### src/rtl/sub_32bit_pipe.sv
// sub_32bit_pipe
//
// Two-stage pipelined subtractor: diff = a - b computed as a + ~b + 1, with
// the borrow chain split at WIDTH/2 so each stage carries only half the word.
// S1 registers the low-half sum, its carry-out and the high-half operands.
// S2 finishes the high half, registers the full difference and derives the
// borrow / signed-overflow / zero flags.
//
// Ports
//   clk        in   rising-edge clock
//   rst_n      in   asynchronous active-low reset, flushes both stages
//   in_valid   in   operand pair presented
//   in_ready   out  operand pair accepted this cycle (no path from in_valid)
//   a, b       in   minuend, subtrahend (WIDTH bits)
//   out_valid  out  result presented
//   out_ready  in   consumer takes the result this cycle
//   diff       out  (a - b) mod 2^WIDTH
//   borrow     out  a < b unsigned
//   ovf        out  signed overflow of a - b
//   zero       out  diff == 0
//
// WIDTH must be even.

module sub_32bit_pipe #(
    parameter int WIDTH = 32
) (
    input  logic             clk,
    input  logic             rst_n,
    input  logic             in_valid,
    output logic             in_ready,
    input  logic [WIDTH-1:0] a,
    input  logic [WIDTH-1:0] b,
    output logic             out_valid,
    input  logic             out_ready,
    output logic [WIDTH-1:0] diff,
    output logic             borrow,
    output logic             ovf,
    output logic             zero
);

    localparam int H  = WIDTH / 2;
    localparam int HI = WIDTH - H;

    // ---------------- handshake ----------------
    logic s1_valid;
    logic s2_adv;
    logic s1_adv;
    logic s1_load;
    logic s2_load;

    always_comb begin
        s2_adv   = !out_valid || out_ready;
        s1_adv   = !s1_valid || s2_adv;
        // rst_n gates ready so nothing appears accepted while reset is held.
        in_ready = rst_n && s1_adv;
        s1_load  = in_valid && in_ready;
        s2_load  = s1_valid && s2_adv;
    end

    // ---------------- stage 1: low half ----------------
    logic [H:0]    lo_sum;
    logic [H-1:0]  s1_lo;
    logic          s1_c_mid;
    logic [HI-1:0] s1_a_hi;
    logic [HI-1:0] s1_nb_hi;

    always_comb begin
        // +1 of the two's-complement negate enters as the low-half carry-in.
        lo_sum = {1'b0, a[H-1:0]} + {1'b0, ~b[H-1:0]} + {{H{1'b0}}, 1'b1};
    end

    always_ff @(posedge clk or negedge rst_n) begin
        if (!rst_n) begin
            s1_valid <= 1'b0;
            s1_lo    <= '0;
            s1_c_mid <= 1'b0;
            s1_a_hi  <= '0;
            s1_nb_hi <= '0;
        end else begin
            if (s1_load) begin
                s1_valid <= 1'b1;
                s1_lo    <= lo_sum[H-1:0];
                s1_c_mid <= lo_sum[H];
                s1_a_hi  <= a[WIDTH-1:H];
                s1_nb_hi <= ~b[WIDTH-1:H];
            end else if (s2_load) begin
                // S1 emptied into S2 with nothing new behind it.
                s1_valid <= 1'b0;
            end
        end
    end

    // ---------------- stage 2: high half + flags ----------------
    logic [HI:0]    hi_sum;
    logic [WIDTH-1:0] diff_nxt;
    logic           borrow_nxt;
    logic           ovf_nxt;
    logic           zero_nxt;
    logic           a_msb;
    logic           b_msb;

    always_comb begin
        hi_sum     = {1'b0, s1_a_hi} + {1'b0, s1_nb_hi} + {{HI{1'b0}}, s1_c_mid};
        diff_nxt   = {hi_sum[HI-1:0], s1_lo};
        borrow_nxt = ~hi_sum[HI];
        a_msb      = s1_a_hi[HI-1];
        b_msb      = ~s1_nb_hi[HI-1];
        ovf_nxt    = (a_msb != b_msb) && (diff_nxt[WIDTH-1] != a_msb);
        zero_nxt   = (diff_nxt == '0);
    end

    always_ff @(posedge clk or negedge rst_n) begin
        if (!rst_n) begin
            out_valid <= 1'b0;
            diff      <= '0;
            borrow    <= 1'b0;
            ovf       <= 1'b0;
            zero      <= 1'b0;
        end else begin
            if (s2_load) begin
                out_valid <= 1'b1;
                diff      <= diff_nxt;
                borrow    <= borrow_nxt;
                ovf       <= ovf_nxt;
                zero      <= zero_nxt;
            end else if (out_ready) begin
                out_valid <= 1'b0;
            end
        end
    end

endmodule

### config.mk
export PLATFORM = asap7
export DESIGN_NAME = sub_32bit_pipe
export DESIGN_NICKNAME = d
export VERILOG_FILES = /design/src/rtl/sub_32bit_pipe.sv
export SDC_FILE = /design/constraint.sdc
export NUM_CORES = 1
export LEC_CHECK = 0
export ABC_AREA = 1
export BUFFER_PORTS_ARGS = -buffer_cell BUFx2_ASAP7_75t_R
export CAP_MARGIN = 20
export CORE_MARGIN = 1
export CORE_UTILIZATION = 45
export CORNER = TC
export DETAILED_ROUTE_END_ITERATION = 8
export PLACE_DENSITY_LB_ADDON = 0.05
export SLEW_MARGIN = 20
export SYNTH_ARGS = -nofsm -noshare
export SYNTH_HDL_FRONTEND = slang
export SYNTH_SLANG_ARGS = --single-unit
### constraint.sdc
# times in ps, capacitances in fF
create_clock -name clk -period 970 [get_ports clk]
set_input_delay 291 -clock clk [delete_from_list [all_inputs] [get_ports clk]]
set_output_delay 291 -clock clk [all_outputs]
set_load 2 [all_outputs]
### asap7_excerpts/config.mk
# Excerpt of asap7/config.mk
# The design's config.mk overrides what is set with ?=.
export DONT_USE_CELLS          = *x1p*_ASAP7* *xp*_ASAP7*
export DONT_USE_CELLS          += SDF* ICG*
export IO_PLACER_H             ?= M4
export IO_PLACER_V             ?= M5
export PLACE_DENSITY ?= 0.60
export MIN_ROUTING_LAYER       ?= M2
export MIN_CLK_ROUTING_LAYER   ?= M4
export MAX_ROUTING_LAYER       ?= M7
### asap7_excerpts/tech.lef
# Excerpt of asap7/lef/asap7_tech_1x_201209.lef
LAYER M2
  TYPE ROUTING ;
  DIRECTION HORIZONTAL ;
  WIDTH 0.018 ;
  PITCH 0.045 0.036 ;
END M2
LAYER M3
  TYPE ROUTING ;
  DIRECTION VERTICAL ;
  PITCH 0.036 ;
  WIDTH 0.018 ;
END M3
LAYER M4
  TYPE ROUTING ;
  DIRECTION HORIZONTAL ;
  PITCH 0.048 ;
  WIDTH 0.024 ;
END M4
LAYER M5
  TYPE ROUTING ;
  DIRECTION VERTICAL ;
  PITCH 0.048 ;
  WIDTH 0.024 ;
END M5
LAYER M6
  TYPE ROUTING ;
  DIRECTION HORIZONTAL ;
  PITCH 0.064 ;
  WIDTH 0.032 ;
END M6
LAYER M7
  TYPE ROUTING ;
  DIRECTION VERTICAL ;
  PITCH 0.064 ;
  WIDTH 0.032 ;
  TYPE ROUTING ;
  DIRECTION VERTICAL ;
END M7
# Excerpt of asap7/lef/asap7sc7p5t_28_R_1x_220121a.lef
SITE asap7sc7p5t
  CLASS CORE ;
  SIZE 0.054 BY 0.270 ;
END asap7sc7p5t
### asap7_excerpts/setRC.tcl
# Excerpt of asap7/setRC.tcl
# Resistance in kohm and capacitance in fF, per um of wire. Final timing uses extracted values instead.
set_layer_rc -layer M2 -resistance 4.62311E-02 -capacitance 1.84542E-01
set_layer_rc -layer M3 -resistance 3.63251E-02 -capacitance 1.53955E-01
set_layer_rc -layer M4 -resistance 2.03083E-02 -capacitance 1.89434E-01
set_layer_rc -layer M5 -resistance 1.93005E-02 -capacitance 1.71593E-01
set_layer_rc -layer M6 -resistance 1.18619E-02 -capacitance 1.76146E-01
set_layer_rc -layer M7 -resistance 1.25311E-02 -capacitance 1.47030E-01
set_wire_rc -signal -resistance 3.23151E-02 -capacitance 1.73323E-01
set_wire_rc -clock -resistance 5.13971E-02 -capacitance 1.44549E-01
### asap7_excerpts/cells.lib
/* Parts of the Liberty data used for synthesis and timing (excerpt, values as in the source). It
   holds, for a selection of cell families, the type with the most instances after synthesis of run
   1. Some cells of the worst setup path after layout of run 1 are included. Some of that path's
   arcs have their delay table, in full. Where several tables fit an arc's edges, the slowest sets
   its delay; tables that set no delay on this path are left out. Further tables are examples, with
   their first few index points only. Units and nominal conditions, the same in each file, are given
   once. Everything else is left out. */
/* asap7/lib/NLDM/asap7sc7p5t_AO_RVT_TT_nldm_211120.lib.gz */
library (asap7sc7p5t_AO_RVT_TT_nldm_211120) {
  delay_model : table_lookup;
  capacitive_load_unit (1,ff);
  leakage_power_unit : "1pW";
  time_unit : "1ps";
  voltage_unit : "1V";
  nom_temperature : 25;
  nom_voltage : 0.7;
  operating_conditions (PVT_0P7V_25C) {
    process : 1;
    temperature : 25;
    voltage : 0.7;
  }
  power_lut_template (power_template_7x7_x1) {
    variable_1 : input_transition_time;
    variable_2 : total_output_net_capacitance;
  }
  cell (AO21x1_ASAP7_75t_R) {
    area : 0.08748;
    leakage_power () {
      value : 121.333;
    }
    pin (Y) {
      direction : output;
      function : "(A1 * A2) + (B)";
      internal_power () {
        related_pin : "B";
        when : "(!A1 * !A2)";
        rise_power (power_template_7x7_x1) {
          index_1 ("5, 10, 20");
          index_2 ("0.72, 1.44, 2.88");
          values ( \
            "0.101072, 0.105126, 0.108445", \
            "0.096912, 0.100737, 0.104178", \
            "0.092836, 0.0960597, 0.100402" \
          );
        }
      }
    }
    pin (A1) {
      direction : input;
      capacitance : 0.556025;
      rise_capacitance : 0.556025;
      fall_capacitance : 0.547479;
    }
    pin (A2) {
      direction : input;
      capacitance : 0.57002;
      rise_capacitance : 0.57002;
      fall_capacitance : 0.56961;
    }
    pin (B) {
      direction : input;
      capacitance : 0.570737;
      rise_capacitance : 0.56451;
      fall_capacitance : 0.570737;
    }
  }
}
/* asap7/lib/NLDM/asap7sc7p5t_INVBUF_RVT_TT_nldm_220122.lib.gz */
library (asap7sc7p5t_INVBUF_RVT_TT_nldm_211120) {
  lu_table_template (delay_template_7x7_x1) {
    variable_1 : input_net_transition;
    variable_2 : total_output_net_capacitance;
  }
  cell (BUFx2_ASAP7_75t_R) {
    area : 0.0729;
    pin (Y) {
      direction : output;
      function : "A";
      timing () {
        related_pin : "A";
        timing_sense : positive_unate;
        timing_type : combinational;
        cell_rise (delay_template_7x7_x1) {
          index_1 ("5, 10, 20, 40, 80, 160, 320");
          index_2 ("1.44, 2.88, 5.76, 11.52, 23.04, 46.08, 92.16");
          values ( \
            "17.1391, 20.4947, 26.5415, 38.1179, 60.9729, 106.576, 197.685", \
            "18.9382, 22.2233, 28.3809, 39.8884, 62.7182, 108.327, 199.436", \
            "22.2077, 25.515, 31.5351, 43.0399, 65.9169, 111.526, 202.637", \
            "27.6291, 31.04, 37.1229, 48.6769, 71.4952, 117.088, 208.215", \
            "34.9755, 38.488, 44.615, 56.2311, 79.1033, 124.755, 215.846", \
            "44.65, 48.4698, 54.6971, 66.3408, 89.2373, 135.164, 226.117", \
            "56.8816, 61.3067, 67.9985, 79.7046, 102.412, 148.057, 239.265" \
          );
        }
      }
    }
    pin (A) {
      direction : input;
      capacitance : 0.534279;
      rise_capacitance : 0.534279;
      fall_capacitance : 0.53423;
    }
  }
  cell (BUFx3_ASAP7_75t_R) {
    area : 0.08748;
    pin (Y) {
      direction : output;
      function : "A";
      timing () {
        related_pin : "A";
        timing_sense : positive_unate;
        timing_type : combinational;
        cell_rise (delay_template_7x7_x1) {
          index_1 ("5, 10, 20, 40, 80, 160, 320");
          index_2 ("1.44, 2.88, 5.76, 11.52, 23.04, 46.08, 92.16");
          values ( \
            "15.3359, 17.743, 21.9643, 29.8402, 45.2127, 75.7325, 136.685", \
            "17.108, 19.5031, 23.7218, 31.6066, 46.9681, 77.5072, 138.462", \
            "20.3993, 22.7706, 26.961, 34.7612, 50.1283, 80.6707, 141.619", \
            "25.6271, 28.069, 32.3295, 40.228, 55.5787, 85.9752, 146.954", \
            "32.6833, 35.2581, 39.5581, 47.4627, 62.842, 93.3083, 154.336", \
            "41.9449, 44.8229, 49.3642, 57.2867, 72.6131, 103.187, 164.469", \
            "53.6869, 56.99, 62.0785, 70.2437, 85.4655, 115.86, 176.886" \
          );
        }
      }
    }
    pin (A) {
      direction : input;
      capacitance : 0.62959;
      rise_capacitance : 0.62959;
      fall_capacitance : 0.629566;
    }
  }
  cell (INVx1_ASAP7_75t_R) {
    area : 0.04374;
    leakage_power () {
      value : 51.1588;
    }
    pin (Y) {
      direction : output;
      function : "!A";
    }
    pin (A) {
      direction : input;
      capacitance : 0.619928;
      rise_capacitance : 0.619928;
      fall_capacitance : 0.619647;
    }
  }
}
/* asap7/lib/NLDM/asap7sc7p5t_OA_RVT_TT_nldm_211120.lib.gz */
library (asap7sc7p5t_OA_RVT_TT_nldm_211120) {
  lu_table_template (delay_template_7x7_x1) {
    variable_1 : input_net_transition;
    variable_2 : total_output_net_capacitance;
  }
  cell (OA21x2_ASAP7_75t_R) {
    area : 0.10206;
    pin (Y) {
      direction : output;
      function : "(A1 * B) + (A2 * B)";
      timing () {
        related_pin : "B";
        timing_sense : positive_unate;
        timing_type : combinational;
        when : "(A1 * !A2)";
        cell_rise (delay_template_7x7_x1) {
          index_1 ("5, 10, 20, 40, 80, 160, 320");
          index_2 ("1.44, 2.88, 5.76, 11.52, 23.04, 46.08, 92.16");
          values ( \
            "21.7928, 25.4705, 31.8497, 43.6419, 66.6094, 112.272, 203.448", \
            "22.9436, 26.6196, 33.0126, 44.8115, 67.7867, 113.45, 204.626", \
            "25.2324, 28.9025, 35.2839, 47.0827, 70.0692, 115.737, 206.917", \
            "29.2952, 33.0099, 39.4472, 51.2875, 74.2873, 119.955, 211.137", \
            "35.3927, 39.2085, 45.718, 57.6294, 80.7269, 126.425, 217.599", \
            "43.9124, 47.909, 54.5765, 66.5786, 89.7647, 135.739, 226.766", \
            "55.1543, 59.5648, 66.5564, 78.8002, 101.9, 147.681, 239.123" \
          );
        }
      }
    }
    pin (A1) {
      direction : input;
      capacitance : 0.554684;
      rise_capacitance : 0.547145;
      fall_capacitance : 0.554684;
    }
    pin (A2) {
      direction : input;
      capacitance : 0.584891;
      rise_capacitance : 0.583924;
      fall_capacitance : 0.584891;
    }
    pin (B) {
      direction : input;
      capacitance : 0.572654;
      rise_capacitance : 0.572654;
      fall_capacitance : 0.565111;
    }
  }
}
/* asap7/lib/NLDM/asap7sc7p5t_SEQ_RVT_TT_nldm_220123.lib */
library (asap7sc7p5t_SEQ_RVT_TT_nldm_220123) {
  power_lut_template (passive_power_template_7x1) {
    variable_1 : input_transition_time;
  }
  cell (DFFASRHQNx1_ASAP7_75t_R) {
    area : 0.37908;
    leakage_power () {
      value : 288.555;
    }
    pin (QN) {
      direction : output;
      function : "IQN";
    }
    pin (CLK) {
      direction : input;
      capacitance : 0.462899;
      rise_capacitance : 0.462899;
      fall_capacitance : 0.461096;
      internal_power () {
        when : "(!D * !RESETN * !SETN * !QN)";
        rise_power (passive_power_template_7x1) {
          index_1 ("5, 10");
          values ( \
            "0.267014, 0.264108" \
          );
        }
      }
    }
    pin (D) {
      direction : input;
      capacitance : 0.561679;
      rise_capacitance : 0.561679;
      fall_capacitance : 0.558755;
    }
    pin (RESETN) {
      direction : input;
      capacitance : 0.73979;
      rise_capacitance : 0.73979;
      fall_capacitance : 0.737324;
    }
    pin (SETN) {
      direction : input;
      capacitance : 1.07945;
      rise_capacitance : 1.07724;
      fall_capacitance : 1.07945;
    }
    ff (IQN,IQNN) {
      clear : "!SETN";
      clocked_on : "CLK";
      next_state : "!D";
      preset : "!RESETN";
    }
  }
}
/* asap7/lib/NLDM/asap7sc7p5t_SIMPLE_RVT_TT_nldm_211120.lib.gz */
library (asap7sc7p5t_SIMPLE_RVT_TT_nldm_211120) {
  cell (NOR2x1_ASAP7_75t_R) {
    area : 0.08748;
    leakage_power () {
      value : 82.0628;
    }
    pin (Y) {
      direction : output;
      function : "(!A * !B)";
    }
    pin (A) {
      direction : input;
      capacitance : 1.00136;
      rise_capacitance : 0.963743;
      fall_capacitance : 1.00136;
    }
    pin (B) {
      direction : input;
      capacitance : 1.01718;
      rise_capacitance : 1.01718;
      fall_capacitance : 1.01471;
    }
  }
}
## Word level (Yosys, flattened, before mapping)

Index checks and enable logic that the tools add are counted.

| cells by class | value |
|---|---|
| equal/unequal tests | 2 |
| reduce and logical (&&, ||, !) cells | 11 |
| add/sub/neg operators | 4 |
| muxes and demuxes | 4 |
| bitwise gates (word level) | 4 |

Operators by type and width:

| kind | number |
|---|---|
| $add 16x16->17 | 2 |
| $logic_not 32->1 | 1 |
| $not 16->16 | 2 |
| $add 17x1->17 | 1 |
| $add 17x1->17 const B | 1 |
| $logic_and 1x1->1 | 4 |
| $mux 1 | 4 |
| $reduce_bool 2->1 | 2 |
| $logic_not 1->1 | 2 |
| $logic_or 1x1->1 | 2 |
| $ne 1x1->1 | 2 |
| $not 1->1 | 2 |

| word-level totals | value |
|---|---|
| bits in registers | 86 |
| bits of input ports | 68 |
| word-level logic and storage cells | 35 |

## Depth between registers and ports, before layout

Gate-level depths: netlist of run 1.

| depth | value |
|---|---|
| word-level depth | 6 |
| gate-level depth with buffers | 14 |

## Worst setup path before layout of run 1

Ideal clock, no wire load.

| timing path | value |
|---|---|
| kind | in2out |
| from | input out_ready |
| to | output in_ready |
| setup slack | 275.7 ps |
| data arrival time | 403.3 ps |
| cell stages on the path | 5 |
| required time | 679.0 ps |
| cells stage by stage | NOR2x1 INVx1 OA21x2 BUFx2 BUFx2 |

| between the ends | value |
|---|---|
| longest elaborated chain between the ends | 3 |

Ends and longest elaborated chain:

| element | RTL line | source |
|---|---|---|
| start, declared | 34 | `input logic out_ready,` |
| $logic_or 1x1->1 | 52 | `s2_adv = !out_valid \|\| out_ready;` |
| $logic_or 1x1->1 | 53 | `s1_adv = !s1_valid \|\| s2_adv;` |
| $logic_and 1x1->1 | 55 | `in_ready = rst_n && s1_adv;` |
| end, declared | 30 | `output logic in_ready,` |

No other way between the ends.

## Worst setup path in the final report of run 1

| timing path | value |
|---|---|
| from | input rst_n |
| to | output in_ready |

| between the ends | value |
|---|---|
| longest elaborated chain between the ends | 1 |

Ends and longest elaborated chain:

| element | RTL line | source |
|---|---|---|
| start, declared | 28 | `input logic rst_n,` |
| $logic_and 1x1->1 | 55 |  |

No other way between the ends.

## Cells and area after synthesis of run 1, for the excerpt's cell types

Instances and area:

| cell | number | total area (um2) |
|---|---|---|
| AO21x1 | 107 | 9.360 |
| NOR2x1 | 95 | 8.311 |
| INVx1 | 87 | 3.805 |
| DFFASRHQNx1 | 86 | 32.601 |
| BUFx2 | 17 | 1.239 |
| OA21x2 | 5 | 0.510 |
| BUFx3 | 1 | 0.087 |
| types not in the excerpt (29) | 231 | 27.906 |
| all cells | 629 | 83.820 |

## Slew, load and delay along the final worst setup path of run 1

Loads are pin plus wire capacitance. Wire resistance can move a delay away from a plain table lookup.

| start of the path | value |
|---|---|
| kind | in2out |
| arrival at the input port | 291.0 ps |

Arcs:

| cell | arc | edge in and out | wire delay to the input (ps) | input transition (ps) | fanout | load capacitance (fF) | cell delay (ps) |
|---|---|---|---|---|---|---|---|
| BUFx3 | A -> Y | rise -> rise | 0.0 | 0.1 | 38 | 33.64 | 43.2 |
| OA21x2 | B -> Y | rise -> rise | 26.9 | 139.2 | 20 | 14.84 | 66.5 |
| BUFx2 | A -> Y | rise -> rise | 8.1 | 81.3 | 1 | 2.13 | 36.8 |

| end of the path | value |
|---|---|
| data arrival time | 472.6 ps |
| required time | 679.0 ps |
| setup slack | 206.4 ps |

==> impl_results.md, run 1 <==
- Register bit total from synthesis: 86
- Warnings, synthesis: 1
- Worst clock skew: ~4.3 ps
- Worst Hold Launch: s1_c_mid$_DFFE_PN0P_
- DIE WIDTH: approximately 16 um
- CTS Buf Count: 9
- CTS tree: built
- Crit path max-delay family: buffers and inverters
- Crit-path max FO: 38
- Sequential share of power: 36.6%
- Register area: 32.60 sq um
- RR Startpoint: s1_c_mid$_DFFE_PN0P_
- Power Total: 0.0003991 W
- Worst skew pair latency: 66 ps
- First-pass GRT wire length: 2.549 mm
- Worst Path Arrival: between 400 and 500 ps
- Crit path kind: in2out
- DR top layer: M5
- Fin crit share: 78.73%
- Chip Height: between 15 and 20 um
- Post-CTS resize count: 0
- Ant diodes: 0
- Slowest Stage Delay on Critical Path: roughly 66 ps
- Hold crit path type: reg2reg
- Fmax: 1.310 GHz
- Power share of the combinational group: 48.3%
- Final nets: 885
- I/O Pins: 105
- Vias in the first global route: 5424
- Crit path capture type: primary output
- Mapped Cells: 629
- Mapped Area: 83.82 sq um
- Leak: 62.17 nW
- Initial Utilization: 45.63%
- Area leader, netlist: DFFASRHQNx1
- Number of port buffers: 104
- Area of the multi-input gates: 45.52 sq um
- GR Util All Layers: under 10%
- DR DRC count: 0
- Setup TNS: 0 ps
- Core area: 183.7 sq um
- Slowest cell on the critical path: OA21x2
- Setup crit start kind: input pin
- Slew HR: between 40 and 50%
- Worst setup margin: 206.4 ps
- Critical-path cell list: BUFx3 -> OA21x2 -> BUFx2
- Remaining Overflow, GRT: 0
- Final setup fails: 0
- Routed Wire Length: about 1.5 mm
- DRT Pass-1 Iters: 3
- Worst slew pin tran: 183.8 ps
- Clk sinks: 86
- Gpl congestion: 0.5702
- H-tree levels: 3
- Row count: 50
- Starting DRT DRC Count: between 70 and 80
- Top FF cell, synth: DFFASRHQNx1
- Setup bufs post-CTS: 0
- DIE AREA: 244.8 sq um
- Yosys cell types: 36
- Final hold vios: 0
- Sequential cell area fraction in the yosys report: between 30% and 40%
- Sw Pwr: 0.0001605 W
- Fraction of layout cells with a size suffix above 1: 28.21%
- Largest net degree at the start of global routing: 56
- Pwr Density: 4037 nW/um^2
- M3 Wirelength: 632 um
- Tmin final: 763.6 ps
- Placed cell area: between 90 and 100 sq um
- # fillers: around 1100
- Share of Yosys cell area claimed by the top area cell type: 38.89%
- Final ANT Viol Nets: 0
- Via density: 6.101
- Fin util: 53.82%
- Max Cap Viol: 0
- CTS Hold Buffers Added: 0
- Synth area leaders: DFFASRHQNx1, AO21x1, NOR2x1
- Fin area: approximately 99 sq um
- Switch share: 40.20%
- Worst path required time: 679 ps
- WL M2: 692 um
- WL M4: 140 um
- Avg Cell Area, Syn: 0.1333 sq um
- Max Transition Viols Final: 0
- Clock Path Buffers: 2
- Cell internal pwr: 0.0002386 W
- WP buf/inv: 2
- DR vias: around 5600
- Worst VDD drop: 1.326 mV
- Place WS: 207.9 ps
- Setup crit start: rst_n
- Clk slew on worst S/H paths: 28 ps
- Status: completed
- RSZ-0062 raised after global routing: false
- Area Growth Syn to Fin: 17.95%
- Clk pwr share: between 10% and 20%
- Root Buffer: BUFx4
- Routed length per placed instance: between 1.5 and 2 um
- Asr flop ratio synth: 100.0%
- DP HPWL: 1.247 mm
[Yosys cell counts, drive strengths merged, types with 2 or more instances]
library cell,n
INV,93
FA,3
AOI21,25
DFFASRHQN,86
NAND3,8
XNOR2,19
OAI21,30
AO221,2
AO21,109
NOR2,97
OR2,2
BUF,19
NOR3,4
OAI22,2
AND3,8
MAJ,2
OA21,5
XOR2,31
AND2,41
NAND2,37
[sequential cells by signal (all words and copies together), names as in the netlist]
name and cells:
borrow 1, out_valid 1, s1_nb_hi 16, s1_c_mid 1
diff 32, s1_a_hi 16, zero 1, s1_valid 1
ovf 1, s1_lo 16
[layout by cell type, fill, tap and decap left out, drive strengths merged]
cell type	instances
AND2	41
AND3	8
AO21	109
AO22	1
AO221	2
AOI21	25
AOI211	1
AOI22	1
AOI221	1
BUF	118
DFFASRHQN	86
FA	3
INV	99
MAJ	2
NAND2	37
NAND3	8
NOR2	97
NOR3	4
OA21	5
OA211	1
OAI21	30
OAI22	2
OR2	2
TIEHI	86
XNOR2	19
XOR2	31
[final timing paths]
kind                                              end  slack (ps)  depth (start not counted)
worst max-delay path                         in_ready         206                          3
worst min-delay path             s1_c_mid$_DFFE_PN0P_          58                          1
worst max register to register       zero$_DFFE_PN0P_         555                         14
worst min register to register   s1_c_mid$_DFFE_PN0P_          58                          1
max in group asynchronous       out_valid$_DFFE_PN0P_         590                          2
min in group asynchronous        diff[23]$_DFFE_PN0P_         225                          1
[through the flow]
step           hold slack, ps  cells
5_1_grt                 60.18    919
3_5_place_dp            58.92    901
4_1_cts                 57.90    917
2_1_floorplan           56.25    714
6_report                58.08    919
3_3_place_gp            58.72    901
[routing by layer]
layer	track usage [%]	up-vias
M2	20.53	3026
M6	0	0
M5	2.528	0
M4	2.769	58
M7	0	-
M3	13.77	270
M1	-	2253
[cell families after synthesis]
logic type,after synthesis,share of synthesized area [%]
AOI/OAI and AO/OA,178,21.29
xor gates and xnor gates,50,9.723
and+or+nand+nor,197,22.25
other,1,0.05218
DFF,86,38.89
adders and majority gates,5,1.044
buffers and inverters,112,6.749
[layout make-up]
class,count,area share [%]
Inverter,93,4.203
Clock inverter,6,0.5751
Timing Repair Buffer,108,8.450
Sequential cell,86,32.97
Clock buffer,10,1.003
Tie cell,86,3.805
Tap cell,100,2.949
Multi-Input combinational cell,430,46.04
[power groups by stage]
stage	clock network, W	logic (W)	registers [W]
after detailed placement	0	0.000193	0.000149
after global placement	0	0.000192	0.000149
after floorplan	0	0.000154	0.000146
final	0.0000603	0.000193	0.000146
after global routing	0.0000646	0.000204	0.000148
after CTS	0.0000617	0.000194	0.000146
Power figures use the tool's default switching activity.
==> run 2: changes to the inputs <==
clock period = 740 ps   (was 970 ps; I/O delays follow)
==> impl_results.md, run 2 (same netlist as run 1, synthesis figures left out) <==
- Status: completed
- DR vias: 5611
- H-tree levels: 3
- DIE WIDTH: 15.65 um
- Commonest non-fill, non-tap cell in the layout: AO21x1
- Remaining Overflow, GRT: 0
- Worst setup margin: ~150 ps
- Tmin final: 587.2 ps
- Final setup fails: 0
- Crit path kind: in2out
- Vias in the first global route: approximately 5500
- Fraction of layout cells with a size suffix above 1: 28.12%
- Largest net degree at the start of global routing: 87
- Most common cell on crit path: BUFx2
- Ant diodes: 0
- Slowest cell on the critical path: OA21x2
- Worst skew pair latency: ~65 ps
- Gpl congestion: 0.5592
- CTS tree: built
- DRT Pass-1 Iters: 4
- Fin crit share: 79.36%
- CTS Buf Count: 9
- Crit path capture type: primary output
- Placed cell area: 96.87 sq um
- Worst clock skew: ~4.3 ps
- Worst path required time: 518 ps
- Routed length per placed instance: ~1.7 um
- Place WS: about 150 ps
- Slew HR: 49.58%
- Clock Path Buffers: 2
- Max Transition Viols Final: 0
- GR Util All Layers: 8.070%
- Setup crit start: out_ready
- Number of port buffers: 104
- Fin util: ~54%
- Chip Height: ~16 um
- Pwr Density: 5425 nW/um^2
- Initial Utilization: roughly 46%
- Critical-path cell list: BUFx2 -> NOR2x1 -> INVx1 -> OA21x2 -> BUFx2
- Reg with most FFs: diff
- DIE AREA: approximately 240 sq um
- Slowest Stage Delay on Critical Path: between 50 and 60 ps
- Setup TNS: 0 ps
- Reg2reg setup slack: between 300 and 400 ps
- DP HPWL: 1.251 mm
- Clk slew on worst S/H paths: 27 ps
- Fin area: 98.82 sq um
- Worst slew pin tran: 161.3 ps
- CTS Hold Buffers Added: 0
- RSZ-0062 raised after global routing: false
- Max Cap Viol: 0
- DR DRC count: 0
- Root Buffer: BUFx4
- Final hold vios: 0
- Setup bufs post-CTS: 0
- Power Total: 0.0005361 W
- # fillers: roughly 1100
- Starting DRT DRC Count: 146
- RR Startpoint: s1_c_mid$_DFFE_PN0P_
- Area Growth Syn to Fin: 17.90%
- Setup crit start kind: input pin
- Final nets: 884
- Post-CTS resize count: 0
- Worst Hold Launch: s1_c_mid$_DFFE_PN0P_
- Core area: 183.7 sq um
- Clk sinks: 86
- Worst Path Arrival: 365 ps
- Commonest cells after routing, fill and taps aside: AO21x1, BUFx2, NOR2x1, INVx1
- Hold crit path type: reg2reg
- Routed Wire Length: 1.543 mm
- Row count: 50
- Leak: 61.94 nW
- Via density: ~6
- First-pass GRT wire length: approximately 2.6 mm
- Final ANT Viol Nets: 0
- Worst VDD drop: 1.313 mV
- Max FFs per register: 32
- I/O Pins: 105
- Fmax: 1.703 GHz
- Crit-path max FO: 20
[run 2: layer usage]
layer  track usage (%)  wire [um]  vias up
M7                   0          0        -
M6                   0          0        0
M5               2.695         60        0
M4               2.463        120       61
M3               14.05        662      235
M2               20.72        699     3063
M1                   -          -     2252
[run 2: area by class of cell]
class,count,area [sq um],area share [%]
Clock buffer,12,1.531,1.549
Clock inverter,4,0.4228,0.4279
Inverter,93,4.155,4.205
Multi-Input combinational cell,430,45.52,46.06
Sequential cell,86,32.60,32.99
Tap cell,100,2.916,2.951
Tie cell,86,3.762,3.806
Timing Repair Buffer,107,7.917,8.011
[run 2: path summary, 6_finish.rpt]
path / end / cells after the start
worst max-delay path: in_ready / 5
worst min-delay path: s1_c_mid$_DFFE_PN0P_ / 1
worst max register to register: zero$_DFFE_PN0P_ / 14
worst min register to register: s1_c_mid$_DFFE_PN0P_ / 1
max in group asynchronous: s1_a_hi[5]$_DFFE_PN0P_ / 2
min in group asynchronous: diff[29]$_DFFE_PN0P_ / 2
[run 2: power by group]
group | internal (W) | switching (W) | leakage, nW
clock | 0.0000423 | 0.0000509 | 2.53
combinational | 0.000119 | 0.000133 | 44.8
sequential | 0.000166 | 0.0000259 | 14.6
total | 0.000327 | 0.000210 | 61.9
[run 2: critical path: cells and delay by family]
| family | cells | cell delay, ps |
|---|---|---|
| AO/OA/AOI/OAI | 1 | 51 |
| buffers and inverters | 3 | 71 |
| AND/OR/NAND/NOR | 1 | 13 |
[run 2: per-stage QoR]
step	cells	hold WS, ps
5_1_grt	918	60.00
6_report	918	57.68
2_1_floorplan	714	56.25
4_1_cts	918	57.54
3_5_place_dp	902	58.76
3_3_place_gp	902	58.66
==> run 3: changes to the inputs <==
clock period = 530 ps   (was 740 ps; I/O delays follow)
==> impl_results.md, run 3 (same netlist as run 1, synthesis figures left out) <==
- CTS tree: built
- Reg2reg end: zero$_DFFE_PN0P_
- M3 Wirelength: 662 um
- Reg2Reg Depth: 14
- Reg with most FFs: diff
- Worst VDD drop: about 1.8 mV
- Area Growth Syn to Fin: 17.74%
- Routed length per placed instance: 1.725 um
- Power Total: 0.0007348 W
- Fin crit share: around four fifths
- Commonest non-fill, non-tap cell in the layout: AO21x1
- Slowest Stage Delay on Critical Path: 28 ps
- Commonest cells after routing, fill and taps aside: AO21x1, BUFx2, NOR2x1, INVx1
- Number of port buffers: around 100
- WL M2: 729 um
- Tmin final: ~420 ps
- Max FFs per register: 32
- Starting DRT DRC Count: 157
- Slowest cell on the critical path: OA21x2
- Max Cap Viol: 0
- RR Startpoint: s1_c_mid$_DFFE_PN0P_
- CTS Hold Buffers Added: 0
- Vias in the first global route: roughly 5300
- Crit-path max FO: 3
- Crit path kind: in2out
- Setup crit start kind: input pin
- Worst setup margin: roughly 110 ps
- Setup crit start: out_ready
- GR Util All Layers: 8.155%
- Register area: 32.60 sq um
- Core area: 183.7 sq um
- Crit path max-delay family: buffers and inverters
- H-tree levels: 3
- Worst skew pair latency: 66 ps
- First-pass GRT wire length: between 2 and 3 mm
- # fillers: between 1000 and 1500
- I/O Pins: 105
- Final nets: 886
- Setup TNS: 0 ps
- Routed Wire Length: 1.587 mm
- Place WS: 84.97 ps
- CP endpoint: in_ready
- Clock Path Buffers: 2
- Fmax: ~2.4 GHz
- Initial Utilization: approximately 46%
- Max Transition Viols Final: 0
- WP buf/inv: 3
- Ant diodes: 0
- WL M4: about 120 um
- DR vias: 5703
- Clk slew on worst S/H paths: about 26 ps
- Reg2reg setup slack: 122 ps
- Status: completed
- Fraction of layout cells with a size suffix above 1: 28.29%
- DIE WIDTH: 15.65 um
- Setup bufs post-CTS: 0
- Chip Height: 15.65 um
- Final setup fails: 0
- Clk sinks: 86
- Remaining Overflow, GRT: 0
- Crit path capture type: primary output
- Row count: 50
- Worst clock skew: ~4.8 ps
- Final ANT Viol Nets: 0
- Worst slew pin tran: 212.3 ps
- Via density: 6.199
- Pwr Density: 7445 nW/um^2
- Post-CTS resize count: 0
- Largest net degree at the start of global routing: 87
- Hold crit path type: reg2reg
- Critical-path cell list: BUFx2 -> NOR2x1 -> INVx1 -> OA21x2 -> BUFx2
- Worst path required time: 371 ps
- Leak: slightly above 60 nW
- DRT Pass-1 Iters: 2
- Root Buffer: BUFx4
- Final hold vios: 0
- Most common cell on crit path: BUFx2
- DR DRC count: 0
- Worst Path Arrival: 259 ps
- Gpl congestion: between 0.5 and 0.6
- Area of the multi-input gates: 45.52 sq um
- CTS Buf Count: 9
- RSZ-0062 raised after global routing: false
- DP HPWL: roughly 1.3 mm
- Slew HR: 33.64%
- DIE AREA: ~240 sq um
- Stages on worst setup path: 5
-- run 3: cell types whose count changed in the layout (fill, tap and decap cells not counted) --
cell,change
BUFx10,-3
BUFx3,+2
INVx3,+2
BUFx8,+1
INVx5,+1
INVx6,-1
-- run 3: cell type report --
type                       instances  share of cell area [%]
tie                               86                   3.811
clock buffer                      10                   1.108
inverter                          93                   4.210
clock inverter                     6                  0.5614
timing repair buffer             109                   8.199
multi-input combinational        430                   46.12
sequential                        86                   33.03
tap                              100                   2.955
-- run 3: power breakdown --
group / switching, W / leakage (nW) / internal, W
sequential: 0.0000362 / 14.6 / 0.000231
clock: 0.0000713 / 1.98 / 0.0000432
combinational: 0.000187 / 45.0 / 0.000166
-- run 3: metrics by stage --
| step | utilization (%) | cells | instance area (sq um) | hold WS (ps) |
|---|---|---|---|---|
| after floorplan | - | 714 | 87.54 | 56.25 |
| after global placement | 52.83 | 904 | 97.04 | 58.39 |
| after detailed placement | 52.83 | 904 | 97.04 | 58.71 |
| after CTS | 53.72 | 920 | 98.69 | 55.34 |
| after global routing | 53.72 | 920 | 98.69 | 57.93 |
| final | 53.72 | 920 | 98.69 | 55.30 |
-- run 3: per-layer routing --
layer / GRT usage [%] / part of all wire, %
M4: 2.367 / 7.8
M6: 0 / 0
M5: 2.896 / 4.5
M2: 21.56 / 46
M7: 0 / 0
M3: 13.66 / 42
-- run 3: worst min-delay path by stage --
stage | from | end | cells past startpoint
after detailed placement | s1_c_mid$_DFFE_PN0P_ | s1_c_mid$_DFFE_PN0P_ | 1
after global routing | s1_valid$_DFFE_PN0P_ | out_valid$_DFFE_PN0P_ | 1
after CTS | s1_valid$_DFFE_PN0P_ | out_valid$_DFFE_PN0P_ | 1
final | s1_valid$_DFFE_PN0P_ | out_valid$_DFFE_PN0P_ | 1
after floorplan | diff[16]$_DFFE_PN0P_ | diff[16]$_DFFE_PN0P_ | 1
after global placement | s1_valid$_DFFE_PN0P_ | out_valid$_DFFE_PN0P_ | 1
